==> config.mk <==
export PLATFORM = ihp-sg13g2
export DESIGN_NAME = seq_modulo
export DESIGN_NICKNAME = d
export VERILOG_FILES = /design/src/rtl/seq_modulo_pkg.sv /design/src/rtl/seq_modulo_sign_extender.sv /design/src/rtl/seq_modulo.sv
export SDC_FILE = /design/constraint.sdc
export NUM_CORES = 1
export LEC_CHECK = 0
export ABC_AREA = 1
export BUFFER_PORTS_ARGS = -buffer_cell sg13g2_buf_2
export CELL_PAD_IN_SITES_DETAIL_PLACEMENT = 0
export CELL_PAD_IN_SITES_GLOBAL_PLACEMENT = 1
export CORE_MARGIN = 20
export CORE_UTILIZATION = 44
export CTS_BUF_LIST = sg13g2_buf_2
export CTS_CLUSTER_SIZE = 8
export DETAILED_ROUTE_END_ITERATION = 10
export PLACE_DENSITY = 0.76
export REMOVE_ABC_BUFFERS = 1
export SYNTH_ARGS = -nofsm -noshare
export SYNTH_HDL_FRONTEND = slang
export SYNTH_HIERARCHICAL = 1
export SYNTH_SLANG_ARGS = --single-unit
==> constraint.sdc <==
create_clock -name clk -period 4.21 [get_ports clk]
set_input_delay 0.842 -clock clk [delete_from_list [all_inputs] [get_ports clk]]
set_output_delay 0.842 -clock clk [all_outputs]
set_load 0.02 [all_outputs]
==> src/rtl/seq_modulo_pkg.sv <==
// Shared definitions for the sequential divider/modulo unit.
// Holds the default operand widths and the controller state encoding.
package seq_modulo_pkg;

    localparam int unsigned DW_DEFAULT = 8;
    localparam int unsigned IW_DEFAULT = 4;

    typedef enum logic [1:0] {
        IDLE = 2'd0,
        CALC = 2'd1,
        DONE = 2'd2
    } state_e;

endpackage : seq_modulo_pkg

==> src/rtl/seq_modulo_sign_extender.sv <==
// Widens a narrow operand to the full datapath width.
// Ports:
//   in  - IW-bit narrow operand
//   sgn - 1 = sign-extend from bit IW-1, 0 = zero-extend
//   out - DW-bit extended value
module sign_extender #(
    parameter int unsigned IW = 4,
    parameter int unsigned DW = 8
) (
    input  logic [IW-1:0] in,
    input  logic          sgn,
    output logic [DW-1:0] out
);

    logic fill;

    always_comb begin
        fill = sgn & in[IW-1];
        out  = {{(DW-IW){fill}}, in};
    end

endmodule : sign_extender

==> src/rtl/seq_modulo.sv <==
// Sequential divider producing quotient and remainder, one quotient bit
// per cycle via restoring division on operand magnitudes.
// Ports:
//   clk, rst_n   - clock, synchronous active-low reset
//   start        - request a new operation (accepted only in IDLE)
//   signed_mode  - 1 = two's-complement operands
//   ext_a        - 1 = dividend is a[IW-1:0] extended to DW bits
//   a, b         - dividend, divisor
//   busy, done   - operation in progress / one-cycle result strobe
//   quo, rem     - quotient and remainder
//   div0         - last operation had a zero divisor
module seq_modulo
    import seq_modulo_pkg::*;
#(
    parameter int unsigned DW = DW_DEFAULT,
    parameter int unsigned IW = IW_DEFAULT
) (
    input  logic          clk,
    input  logic          rst_n,
    input  logic          start,
    input  logic          signed_mode,
    input  logic          ext_a,
    input  logic [DW-1:0] a,
    input  logic [DW-1:0] b,
    output logic          busy,
    output logic          done,
    output logic [DW-1:0] quo,
    output logic [DW-1:0] rem,
    output logic          div0
);

    localparam int unsigned CW = $clog2(DW) + 1;

    state_e          state_q, state_d;
    logic [CW-1:0]   cnt_q, cnt_d;
    logic [DW-1:0]   dvd_q, dvd_d;     // dividend magnitude, shifts into quotient
    logic [DW-1:0]   acc_q, acc_d;     // partial remainder
    logic [DW-1:0]   dsr_q, dsr_d;     // divisor magnitude
    logic            qneg_q, qneg_d;
    logic            rneg_q, rneg_d;
    logic            busy_q, busy_d;
    logic            done_q, done_d;
    logic [DW-1:0]   quo_q, quo_d;
    logic [DW-1:0]   rem_q, rem_d;
    logic            div0_q, div0_d;

    logic [DW-1:0]   ext_val;
    logic [DW-1:0]   dividend;
    logic            a_neg, b_neg;
    logic [DW-1:0]   a_mag, b_mag;
    logic [DW:0]     trial;
    logic            qbit;
    logic [DW-1:0]   acc_next;
    logic [DW-1:0]   q_next;

    sign_extender #(
        .IW (IW),
        .DW (DW)
    ) u_ext (
        .in  (a[IW-1:0]),
        .sgn (signed_mode),
        .out (ext_val)
    );

    // Operand selection and magnitudes for the launch cycle
    always_comb begin
        dividend = ext_a ? ext_val : a;
        a_neg    = signed_mode & dividend[DW-1];
        b_neg    = signed_mode & b[DW-1];
        a_mag    = a_neg ? (DW'(0) - dividend) : dividend;
        b_mag    = b_neg ? (DW'(0) - b) : b;
    end

    // One restoring step; trial needs DW+1 bits because acc may reach dsr-1
    always_comb begin
        trial    = {acc_q, dvd_q[DW-1]};
        qbit     = (trial >= {1'b0, dsr_q});
        acc_next = qbit ? DW'(trial - {1'b0, dsr_q}) : trial[DW-1:0];
        q_next   = {dvd_q[DW-2:0], qbit};
    end

    // Next-state and output logic
    always_comb begin
        state_d = state_q;
        cnt_d   = cnt_q;
        dvd_d   = dvd_q;
        acc_d   = acc_q;
        dsr_d   = dsr_q;
        qneg_d  = qneg_q;
        rneg_d  = rneg_q;
        done_d  = 1'b0;
        quo_d   = quo_q;
        rem_d   = rem_q;
        div0_d  = div0_q;

        case (state_q)
            IDLE: begin
                if (start) begin
                    dvd_d  = a_mag;
                    dsr_d  = b_mag;
                    acc_d  = '0;
                    cnt_d  = '0;
                    qneg_d = a_neg ^ b_neg;
                    rneg_d = a_neg;
                    if (b == '0) begin
                        state_d = DONE;
                        done_d  = 1'b1;
                        quo_d   = '1;
                        rem_d   = dividend;
                        div0_d  = 1'b1;
                    end else begin
                        state_d = CALC;
                        div0_d  = 1'b0;
                    end
                end
            end
            CALC: begin
                acc_d = acc_next;
                dvd_d = q_next;
                cnt_d = cnt_q + CW'(1);
                if (cnt_q == CW'(DW - 1)) begin
                    state_d = DONE;
                    done_d  = 1'b1;
                    // Most-negative / -1 wraps naturally through the negation
                    quo_d   = qneg_q ? (DW'(0) - q_next) : q_next;
                    rem_d   = rneg_q ? (DW'(0) - acc_next) : acc_next;
                end
            end
            DONE: begin
                state_d = IDLE;
            end
            default: begin
                state_d = IDLE;
            end
        endcase

        busy_d = (state_d != IDLE);
    end

    always_ff @(posedge clk) begin
        if (!rst_n) begin
            state_q <= IDLE;
            cnt_q   <= '0;
            dvd_q   <= '0;
            acc_q   <= '0;
            dsr_q   <= '0;
            qneg_q  <= 1'b0;
            rneg_q  <= 1'b0;
            busy_q  <= 1'b0;
            done_q  <= 1'b0;
            quo_q   <= '0;
            rem_q   <= '0;
            div0_q  <= 1'b0;
        end else begin
            state_q <= state_d;
            cnt_q   <= cnt_d;
            dvd_q   <= dvd_d;
            acc_q   <= acc_d;
            dsr_q   <= dsr_d;
            qneg_q  <= qneg_d;
            rneg_q  <= rneg_d;
            busy_q  <= busy_d;
            done_q  <= done_d;
            quo_q   <= quo_d;
            rem_q   <= rem_d;
            div0_q  <= div0_d;
        end
    end

    assign busy = busy_q;
    assign done = done_q;
    assign quo  = quo_q;
    assign rem  = rem_q;
    assign div0 = div0_q;

endmodule : seq_modulo

== Yosys cells after proc, flatten, opt, wreduce, memory -nomap -nowiden ==
Index checks and enable logic that the tools add are counted.

* $add $sub $neg: 6
* Multipliers: 0
* Divide/modulo/power cells: 0
* $lt $le $gt $ge: 1
* Eq/ne operators: 5
* Shifts and indexed selects: 0
* Mux-type cells: 28
* Bitwise gates (word level): 4
* Reductions and logical operators: 7

{| class="wikitable"
|+ Operators with widths
! cell !! count
|-
| $mux W8 || 14
|-
| $pmux W8 S2 || 4
|-
| $sub A1 B8 Y8 const A || 4
|-
| $ge A9 B8 Y1 || 1
|-
| $logic_not A8 Y1 || 1
|-
| $pmux W4 S2 || 1
|-
| $sub A8 B8 Y8 || 1
|-
| $mux W2 || 3
|-
| $ne A2 B2 Y1 const B || 3
|-
| $add A4 B1 Y4 const B || 1
|-
| $eq A4 B3 Y1 const B || 1
|-
| $mux W4 || 1
|-
| $pmux W2 S2 || 1
|-
| $reduce_and A2 Y1 || 2
|-
| $reduce_and A4 Y1 || 1
|-
| $reduce_bool A2 Y1 || 2
|-
| $and A1 B1 Y1 || 3
|-
| $mux W1 || 3
|-
| $eq A2 B1 Y1 const B || 1
|-
| $logic_not A2 Y1 || 1
|-
| $pmux W1 S2 || 1
|-
| $xor A1 B1 Y1 || 1
|}

* Register bits: 51
* Bits in latches: 0
* Memory bits (writable): 0
* Bits in read-only memories: 0
* Output and inout bits: 19
* Word-level logic and storage cells: 63
* Memories: 0

== Longest topological paths before layout ==
Gate-level depths: netlist of the first run.

* Depth in word-level cells: 6
* Gate-level depth with buffers: 22
* Depth with buffers taken out: 22

== Hierarchy ==
The synthesis of the first run kept the hierarchy.

{| class="wikitable"
|+ Modules (own cells, without submodules)
! module !! instances !! cells each !! area an instance (sq um)
|-
| seq_modulo || 1 || 448 || 5,932.8
|-
| sign_extender || 1 || 10 || 76.2
|}

== Worst setup path after synthesis of the first run ==
OpenSTA, ideal clock, no wires.

* Path type: in2reg
* From: in b[0]
* To: reg quo_q[3], in the netlist quo[3]
* Library setup time: 122 ps
* Arrival time: 1,860 ps
* Data required time: 4,088 ps
* Slack: 2,228 ps
* Stages: 10
* Path buffers: 1
* Path through: inv_1 nand3b_1 nand2b_1 nor4_1 nand3_1 nand2_1 buf_1 nor2_1 inv_1 o21ai_1

* Word-level cells in the longest chain between the ends: 3

{| class="wikitable"
|+ RTL lines
! what !! RTL line !! RTL
|-
| start, declared || seq_modulo.sv:24 || <nowiki>input logic [DW-1:0] b,</nowiki>
|-
| $logic_not A8 Y1 || seq_modulo.sv:105 || <nowiki>if (b == '0) begin</nowiki>
|-
| $ne A2 B2 Y1 (no source line) || n/a ||
|-
| $reduce_and A4 Y1 (no source line) || n/a ||
|-
| end signal, assigned || seq_modulo.sv:164 || <nowiki>quo_q <= quo_d;</nowiki>
|-
| end, declared || seq_modulo.sv:43 || <nowiki>logic [DW-1:0] quo_q, quo_d;</nowiki>
|}

No other way between the ends.
A chain may end at the register's enable or synchronous reset.

== Final worst setup path of the first run ==
* From: reg dsr_q[0]
* To: reg rem_q[7], in the netlist rem[7]

* Word-level cells in the longest chain between the ends: 6
* Elaborated cells between the ends (all ways): 7
* Classes of those cells: 2 x add/sub; 1 x order compare; 4 x mux

{| class="wikitable"
|+ RTL lines
! what !! RTL line !! RTL
|-
| start, declared || seq_modulo.sv:38 || <nowiki>logic [DW-1:0] dsr_q, dsr_d;</nowiki>
|-
| start signal, assigned || seq_modulo.sv:159 || <nowiki>dsr_q <= dsr_d;</nowiki>
|-
| $sub A8 B8 Y8 or $ge A9 B8 Y1 (tied branches) || seq_modulo.sv:78, seq_modulo.sv:77 ||
|-
| $mux W8 * || seq_modulo.sv:78 || <nowiki>acc_next = qbit ? DW'(trial - {1'b0, dsr_q}) : trial[DW-1:0];</nowiki>
|-
| $sub A1 B8 Y8 || seq_modulo.sv:126 || <nowiki>rem_d = rneg_q ? (DW'(0) - acc_next) : acc_next;</nowiki>
|-
| $mux W8 * || seq_modulo.sv:126 ||
|-
| $mux W8 * || seq_modulo.sv:121 || <nowiki>if (cnt_q == CW'(DW - 1)) begin</nowiki>
|-
| $pmux W8 S2 * || seq_modulo.sv:96 || <nowiki>case (state_q)</nowiki>
|-
| end signal, assigned || seq_modulo.sv:165 || <nowiki>rem_q <= rem_d;</nowiki>
|-
| end, declared || seq_modulo.sv:44 || <nowiki>logic [DW-1:0] rem_q, rem_d;</nowiki>
|}

Every way passes the cells marked *; elsewhere a longest branch is shown, timed or not. The select of a mux whose other input is x is not followed.

==> results.tsv, run 1 <==
stage	metric	value	unit
layout	final_cells	558	
clock_network	clock_latency	0.29	ns
synth	synthFlopType	dfrbpq_1	
clock_network	ctsResizeCount	0	
drt	wl	11.9	mm
synth	yosysUniqueCellTypes	33	
sta	period_minus_slack	2.37	ns
global_routing	overflow	0	
drt	first_pass_iters	4	
placement	dp_hpwl	9.78	mm
die	dieWidth	157	um
power_and_ir_drop	power.density	166	nW/um^2
synth	synth.area.top_cells	dfrbpq_1 42%, o21ai_1 8.8%, a21oi_1 7.9%	
layout	num_antenna_cells	0	
sta	drv_slew	0	
drt	drt_iter0_drc	155	
global_routing	antenna_found_initial	0	
clock_network	cts_tree	done	
drt	postRouteAntennaNets	0	
layout	syn2layout_area_growth	13.0	%
setup_path	reg2reg_from	dsr_q[0]	
setup_path	critPathArrivalTime	2.52	ns
power_and_ir_drop	irDropWorstVdd	2.54	mV
global_routing	globalRoutemetal3Util	11.4	%
sta	max_slew_margin	83.6	%
clock_network	clkTransAtPathRegs	0.08	ns
layout	regArea	2500	um^2
clock_network	numCtsBuffers	9	
sta	final_hold_viol_count	0	
global_routing	gr-usage-all-layers	6.97	%
synth	post-synth-top-count-cell	nand2_1	
synth	synth_seq_cells	51	
synth	synth_largest_area_cell	dfrbpq_1	
synth	synth_cells	458	
job	maxCapViolations	0	
hold_path	hold_path_startpoint	quo[1]	
global_routing	top_usage_layer	Metal2	
placement	io_buffers	39	
drt	routed_via_density	5.37	
clock_network	cts_htree_levels	3	
sta	finalCritPeriodShare	56.3	%
layout	multi_input_comb_area	2960	um^2
setup_path	cp_max_fo	8	
drt	post_drt_wl_per_cell	21.4	um
layout	fill_cells	819	
global_routing	grtUsagemetal2	17.2	%
clock_network	cts_buffer_depth	2	
synth	syn_area	6010	um^2
setup_path	end_kind	flop	
global_routing	grt_pass1_vias	3083	
sta	max_freq	0.422	GHz
synth	synth_top_area_share	41.6	%
placement	gp_congestion	0.487	
setup_path	r2r_cells	20	
sta	worst_pin_slew	0.411	ns
die	die-area	24600	um^2
synth	synth-seq-area-share	41.6	%
sta	setup_viol_count_final	0	
die	pin_count	40	
hold_path	whs_endpoint	quo[1]	
sta	clock_skew	0.0232	ns
setup_path	reg2reg_to	rem[7]	
placement	placed_cells	544	
hold_path	hold_path_depth	2	
power_and_ir_drop	power	1.13	mW
power_and_ir_drop	p_leak	420	nW
hold_path	hold_path_class	reg2reg	
global_routing	grt_pass1_wl	19.2	mm
sta	rsz0062_at_grt	no	
die	well_tap_count	0	
placement	place_worst_setup_slack	1.63	ns
clock_network	hold_buffers	0	
global_routing	metal4_usage	0	%
clock_network	cts_setup_buffers	0	
setup_path	cp_data_required_time	4.37	ns
setup_path	cp-start-kind	flop	
setup_path	regToRegSetupSlack	1.84	ns
clock_network	root_buffer	buf_2	
setup_path	path_class	reg2reg	
sta	finalWorstSetupSlack	1.84	ns
die	start_util	45.4	%
die	num_rows	30	
outcome	status	complete, no violations	
clock_network	clock_sinks	51	
drt	vias	2995	
sta	setup_tns	0	ns
drt	drc_errors	0	
layout	drive_gt1_share	13.1	%
die	die_y	157	um
global_routing	grt_max_degree	9	
synth	synth_area_per_cell	13.1	um^2
synth	ys_warn_count	4	
die	coreArea	13200	um^2
layout	fin_nets	576	
synth	synth_common_cells	64 x nand2_1, 58 x inv_1, 58 x o21ai_1, 52 x a21oi_1, 51 x dfrbpq_1	
sta	drv_fanout	0	
area by class of cell:
cell class | count | area share (%)
Inverter | 61 | 5.02
Clock inverter | 5 | 0.401
Timing Repair Buffer | 61 | 7.56
Multi-Input combinational cell | 320 | 43.6
Tie cell | 51 | 5.45
Clock buffer | 9 | 1.20
Sequential cell | 51 | 36.8
worst max-delay path, stage by stage (launching register included):
cell and delay [ns]:
dfrbpq_1 0.28, inv_4 0.04, nor2_2 0.07, o21ai_1 0.11
nand2_2 0.05, nand2_2 0.06, nand2_2 0.04, nand2_2 0.06
nand2_2 0.04, nand2_2 0.06, nand2_2 0.04, nand3_1 0.10
nand3_1 0.08, nand2_2 0.13, buf_1 0.14, buf_1 0.18
o21ai_1 0.27, nand4_1 0.24, nand2_2 0.07, nand3_1 0.10
a21oi_2 0.09
per-layer routing:
| layer | share of wire [%] | wire length [um] | up-vias |
|---|---|---|---|
| Metal1 | - | - | 1667 |
| Metal2 | 52 | 6240 | 1286 |
| Metal3 | 46 | 5470 | 42 |
| Metal4 | 2.0 | 236 | 0 |
| Metal5 | 0 | 0 | - |
sequential cells by signal (all words and copies together), names as in the netlist:
| register | flops |
|---|---|
| acc_q | 8 |
| dsr_q | 8 |
| dvd_q | 8 |
| quo | 8 |
| rem | 8 |
| cnt_q | 4 |
| state_q | 2 |
| busy | 1 |
| div0 | 1 |
| done | 1 |
| qneg_q | 1 |
| rneg_q | 1 |
metrics by stage:
stage	instance area (um^2)	utilization, %	hold WS [ns]
after floorplan	6170	-	0.276
after global placement	6680	50.5	0.279
after detailed placement	6680	50.5	0.281
after CTS	6790	51.3	0.303
after global routing	6790	51.3	0.314
final	6790	51.3	0.297
worst max path at each step:
stage	start	end	slack, ns	cells after the start
2_1_floorplan	start	quo[4]	1.96	8
3_3_place_gp	b[0]	quo[5]	1.72	12
3_5_place_dp	b[0]	rem[1]	1.63	12
4_1_cts	dsr_q[0]	rem[7]	1.81	20
5_1_grt	dsr_q[0]	rem[7]	1.49	20
6_report	dsr_q[0]	rem[7]	1.84	20
where the power goes:
part | switching [mW] | total [mW] | internal, mW
clock network | 0.112 | 0.159 | 0.0463
registers | 0.0160 | 0.694 | 0.678
logic | 0.177 | 0.277 | 0.0992
cells in the final DEF, fill, tap and decap left out, drive strengths merged:
master / count
a21o: 3
a21oi: 54
a221oi: 1
a22oi: 7
and2: 1
and3: 1
buf: 70
dfrbpq: 51
inv: 66
mux2: 1
nand2: 75
nand2b: 15
nand3: 21
nand3b: 5
nand4: 2
nor2: 40
nor2b: 8
nor3: 9
nor4: 1
o21ai: 58
tiehi: 51
xnor2: 13
xor2: 5
kinds of logic (layout without fill, tap and decap cells):
group / after synthesis / after routing / synth area share, %
AO/OA/AOI/OAI: 123 / 123 / 19.2
XOR/XNOR: 18 / 18 / 4.35
buffers and inverters: 86 / 136 / 9.09
flip-flops: 51 / 51 / 41.6
multiplexers: 1 / 1 / 0.302
other: 1 / 51 / 0.121
AND/OR/NAND/NOR: 178 / 178 / 25.3
No activity file was read; power rests on OpenSTA's default activity.
==> run 2: changes to the inputs <==
- clock period: 4.21 -> 2.4 ns (I/O delays scaled with it)
==> run 2 against run 1 <==
Against the previous run: largest cell class unchanged; sequential cell count is the same; critical path depth grew 1; clock power grew 75%; combinational power grew 78%; first-iteration DRC count grew 16%; core utilization is the same; highest routed layer unchanged; register-to-register slack lost 1.6 ns; setup slack lost 1.6 ns; global-route usage is essentially flat.
==> results.tsv, run 2 (synthesis results as in run 1) <==
stage	metric	value	unit
sta	max_freq	0.469	GHz
sta	drv_slew	0	
layout	final_cell_mix	64 x nand2_1, 63 x inv_1, 58 x o21ai_1	
drt	drt_iter0_drc	180	
clock_network	cts_buffer_depth	2	
sta	clock_skew	0.0142	ns
die	num_rows	30	
layout	syn2layout_area_growth	13.0	%
sta	rsz0062_at_grt	no	
layout	finalCoreUtilization	51.3	%
power_and_ir_drop	power.density	293	nW/um^2
setup_path	end_kind	flop	
drt	wl	11.9	mm
power_and_ir_drop	pwr-share-clk	14.1	%
drt	drc_errors	0	
sta	final_hold_viol_count	0	
sta	finalWorstSetupSlack	0.266	ns
clock_network	hold_buffers	0	
layout	final_common_cell	nand2_1	
placement	dp_hpwl	9.64	mm
setup_path	cp-start-kind	flop	
die	start_util	45.4	%
power_and_ir_drop	swShare	26.9	%
global_routing	overflow	0	
sta	fin_hold_ws	0.299	ns
global_routing	globalRoutemetal3Util	11.7	%
power_and_ir_drop	p_seq_share	61.2	%
drt	first_pass_iters	4	
layout	design_area	6790	um^2
power_and_ir_drop	pwr-share-comb	24.8	%
global_routing	grtUsagemetal2	16.6	%
clock_network	cts_tree	done	
setup_path	critPathArrivalTime	2.30	ns
layout	num_antenna_cells	0	
sta	setup_tns	0	ns
placement	dpl_cell_area	6670	um^2
sta	finalCritPeriodShare	88.9	%
global_routing	top_usage_layer	Metal2	
clock_network	root_buffer	buf_2	
sta	period_minus_slack	2.13	ns
global_routing	metal4_usage	0	%
setup_path	path_class	reg2reg	
global_routing	grt_max_degree	9	
outcome	status	complete, no violations	
global_routing	grt_pass1_vias	3150	
power_and_ir_drop	p_leak	416	nW
global_routing	gr-usage-all-layers	6.93	%
power_and_ir_drop	p_int	1.45	mW
die	die-area	24600	um^2
placement	placed_cells	542	
drt	routed_via_density	5.48	
job	maxCapViolations	0	
power_and_ir_drop	irDropWorstVdd	4.28	mV
sta	drv_fanout	0	
global_routing	grt_pass1_wl	19.3	mm
power_and_ir_drop	p_sw	0.534	mW
drt	vias	3053	
layout	drive_gt1_share	13.8	%
clock_network	numCtsBuffers	9	
sta	worst_pin_slew	0.329	ns
drt	postRouteAntennaNets	0	
sta	max_slew_margin	86.9	%
clock_network	clock_sinks	51	
clock_network	cts_htree_levels	3	
layout	final_cells	557	
layout	fin_nets	575	
placement	place_worst_setup_slack	0.186	ns
die	coreArea	13200	um^2
clock_network	clkTransAtPathRegs	0.09	ns
clock_network	clock_latency	0.27	ns
hold_path	hold_path_class	reg2reg	
setup_path	cp_max_fo	8	
setup_path	cp_data_required_time	2.56	ns
sta	setup_viol_count_final	0	
die	die_y	157	um
placement	io_buffers	39	
power_and_ir_drop	power	1.99	mW
global_routing	antenna_found_initial	0	
drt	post_drt_wl_per_cell	21.4	um
placement	gp_congestion	0.487	
die	dieWidth	157	um
die	well_tap_count	0	
die	pin_count	40	
[run 2: metal layers]
layer	up-vias	wire (um)
Metal3	34	5630
Metal1	1669	-
Metal2	1350	6060
Metal4	0	234
Metal5	-	0
[run 2: repair_timing]
item	CTS	global route
resized for setup	0	2
setup buffers	0	1
endpoints found under the setup margin	0	3
[run 2: path summary, 6_finish.rpt]
kind,startpoint,endpoint,slack [ns],cells past startpoint
worst min register to register,quo[1],quo[1],0.30,2
worst min-delay path,quo[1],quo[1],0.30,2
worst max register to register,dvd_q[7],rem[7],0.27,21
worst max-delay path,dvd_q[7],rem[7],0.27,21
[run 2: critical path: stages (launching register included)]
cell and delay, ns:
dfrbpq_1 0.27, nor2_2 0.08, o21ai_1 0.16, nand2_2 0.07, nand2_2 0.05, nand2_2 0.06, nand2_2 0.05, nand2_2 0.05
nand2_2 0.05, nand2_2 0.05, nand3_1 0.06, nand3_1 0.12, nand2_2 0.10, buf_2 0.14, nand2b_1 0.07, o21ai_1 0.09
nand3_1 0.11, buf_2 0.11, nor3_2 0.11, nand3_1 0.12, a21oi_2 0.09, a21oi_2 0.06
[run 2: cell type report]
class | count | area, um^2
inverter | 61 | 341
multi-input combinational | 320 | 2960
clock inverter | 5 | 27.2
tie | 51 | 370
clock buffer | 9 | 81.6
sequential | 51 | 2500
fill | 833 | 6440
timing repair buffer | 60 | 512
[run 2: power groups by stage]
stage	Sequential, mW	Combinational (mW)	Clock (mW)
after floorplan	1.24	0.352	0
after global placement	1.24	0.478	0
after detailed placement	1.24	0.481	0
after CTS	1.22	0.484	0.292
after global routing	1.22	0.556	0.325
final	1.22	0.492	0.279
==> run 3: changes to the inputs <==
- BUFFER_PORTS_ARGS: -buffer_cell sg13g2_buf_2 -> -buffer_cell sg13g2_buf_4
==> run 3 against run 2 <==
Against the previous run: core utilization grew 1.9 points; largest cell class unchanged; sequential power is essentially flat; final area grew 3.8%; critical path type unchanged; critical path depth is the same; clock-buffer cell count is the same; die area is the same.
==> results.tsv, run 3 (synthesis results as in run 1) <==
stage	metric	value	unit
clock_network	clock_latency	0.27	ns
sta	rsz0062_at_grt	no	
setup_path	cp-start-kind	flop	
die	pin_count	40	
placement	dpl_cell_area	6930	um^2
sta	clock_skew	0.00934	ns
power_and_ir_drop	power.density	283	nW/um^2
layout	design_area	7050	um^2
outcome	status	complete, no violations	
clock_network	cts_buffer_depth	2	
drt	routed_via_density	5.44	
setup_path	cp_data_required_time	2.55	ns
clock_network	cts_tree	done	
clock_network	clock_sinks	51	
placement	gp_congestion	0.486	
setup_path	path_class	reg2reg	
global_routing	grt_pass1_wl	19.3	mm
layout	final_common_cell	nand2_1	
setup_path	r2r_cells	21	
power_and_ir_drop	pwr-share-clk	13.3	%
sta	final_hold_viol_count	0	
global_routing	antenna_found_initial	0	
clock_network	cts_htree_levels	3	
sta	setup_viol_count_final	0	
die	die_y	157	um
global_routing	overflow	0	
layout	fin_nets	579	
power_and_ir_drop	p_seq_share	61.1	%
power_and_ir_drop	p_int	1.47	mW
power_and_ir_drop	p_sw	0.521	mW
drt	vias	3051	
drt	postRouteAntennaNets	0	
die	die-area	24600	um^2
die	start_util	45.4	%
die	coreArea	13200	um^2
clock_network	root_buffer	buf_2	
die	well_tap_count	0	
job	maxCapViolations	0	
clock_network	hold_buffers	0	
setup_path	critPathArrivalTime	2.32	ns
layout	final_cells	561	
sta	period_minus_slack	2.17	ns
sta	drv_slew	0	
power_and_ir_drop	swShare	26.1	%
power_and_ir_drop	irDropWorstVdd	5.81	mV
layout	num_antenna_cells	0	
die	dieWidth	157	um
drt	post_drt_wl_per_cell	21.4	um
hold_path	whs_endpoint	rem[1]	
placement	place_worst_setup_slack	0.171	ns
drt	drt_iter0_drc	172	
sta	drv_fanout	0	
drt	wl	12.0	mm
drt	drc_errors	0	
clock_network	numCtsBuffers	9	
setup_path	end_kind	flop	
placement	io_buffers	39	
drt	first_pass_iters	4	
hold_path	hold_path_startpoint	rem[1]	
setup_path	reg2reg_from	acc_q[1]	
sta	finalWorstSetupSlack	0.234	ns
setup_path	reg2reg_to	rem[7]	
sta	finalCritPeriodShare	90.3	%
layout	drive_gt1_share	13.9	%
sta	max_freq	0.462	GHz
hold_path	hold_path_depth	2	
sta	setup_tns	0	ns
global_routing	gr-usage-all-layers	6.93	%
die	num_rows	30	
layout	final_cell_mix	64 x nand2_1, 63 x inv_1, 58 x o21ai_1	
sta	max_slew_margin	85.4	%
power_and_ir_drop	pwr-share-comb	25.6	%
setup_path	regToRegSetupSlack	0.23	ns
global_routing	grt_pass1_vias	3186	
clock_network	clkTransAtPathRegs	0.08	ns
global_routing	grt_max_degree	9	
layout	syn2layout_area_growth	17.3	%
setup_path	cp_max_fo	8	
placement	placed_cells	546	
power_and_ir_drop	p_leak	408	nW
sta	worst_pin_slew	0.367	ns
placement	dp_hpwl	9.82	mm
hold_path	hold_path_class	reg2reg	
-- run 3: cell types whose count changed in the layout (fill, tap and decap cells not counted) --
cell / before / now
buf_1: 18 / 23
buf_8: 0 / 1
buf_4: 0 / 39
dfrbpq_2: 1 / 3
dfrbpq_1: 50 / 48
buf_2: 51 / 10
-- run 3: metrics by stage --
| step | hold WS, ns | util, % | power (mW) |
|---|---|---|---|
| global route | 0.326 | 53.3 | 2.10 |
| floorplan | 0.276 | - | 1.59 |
| detailed placement | 0.285 | 52.4 | 1.75 |
| global placement | 0.283 | 52.3 | 1.75 |
| finish | 0.304 | 53.3 | 2.00 |
| CTS | 0.309 | 53.2 | 2.01 |
-- run 3: final cells by class --
type,count,area (um^2)
Multi-Input combinational cell,320,2960
Tie cell,51,370
Clock buffer,9,81.6
Fill cell,810,6180
Sequential cell,51,2500
Inverter,61,341
Clock inverter,5,27.2
Timing Repair Buffer,64,766
-- run 3: routing by layer --
metal | part of all wire [%] | track usage, % | vias up | wire, um
Metal3 | 47 | 11.8 | 47 | 5700
Metal4 | 2.6 | 0 | 0 | 309
Metal5 | 0 | 0 | - | 0
Metal2 | 50 | 16.5 | 1328 | 6020
Metal1 | - | - | 1676 | -
-- run 3: power groups by stage --
| stage | clock network (mW) | registers, mW | logic [mW] |
|---|---|---|---|
| after global placement | 0 | 1.25 | 0.500 |
| after detailed placement | 0 | 1.25 | 0.506 |
| final | 0.266 | 1.22 | 0.510 |
| after floorplan | 0 | 1.24 | 0.352 |
| after CTS | 0.283 | 1.22 | 0.508 |
| after global routing | 0.316 | 1.22 | 0.568 |
-- run 3: worst max-delay path by stage --
stage	start	end	cells past startpoint
after floorplan	start	quo[4]	8
after global placement	b[0]	rem[1]	12
after global routing	acc_q[1]	rem[7]	21
final	acc_q[1]	rem[7]	21
after CTS	dvd_q[7]	rem[7]	22
after detailed placement	b[0]	rem[3]	12
-- run 3: repair_timing --
action | 4_1_cts | 5_1_grt
resized for setup | 0 | 3
endpoints found under the setup margin | 0 | 2
setup buffers | 0 | 1
-- run 3: critical path: stages (launching register included) --
cell and delay (ns):
dfrbpq_1 0.26, xnor2_1 0.16, nand2_2 0.08, nand2_2 0.04, nand2_2 0.05, nand2_2 0.05, nand2_2 0.05, nand2_2 0.04
nand2_2 0.05, nand3_1 0.06, nand3_1 0.12, nand2_2 0.11, buf_8 0.10, buf_1 0.14, buf_1 0.10, nand3_1 0.06
nand2_1 0.06, nand3_1 0.13, nor3_2 0.12, nand3_1 0.11, a21oi_2 0.09, a21oi_2 0.05
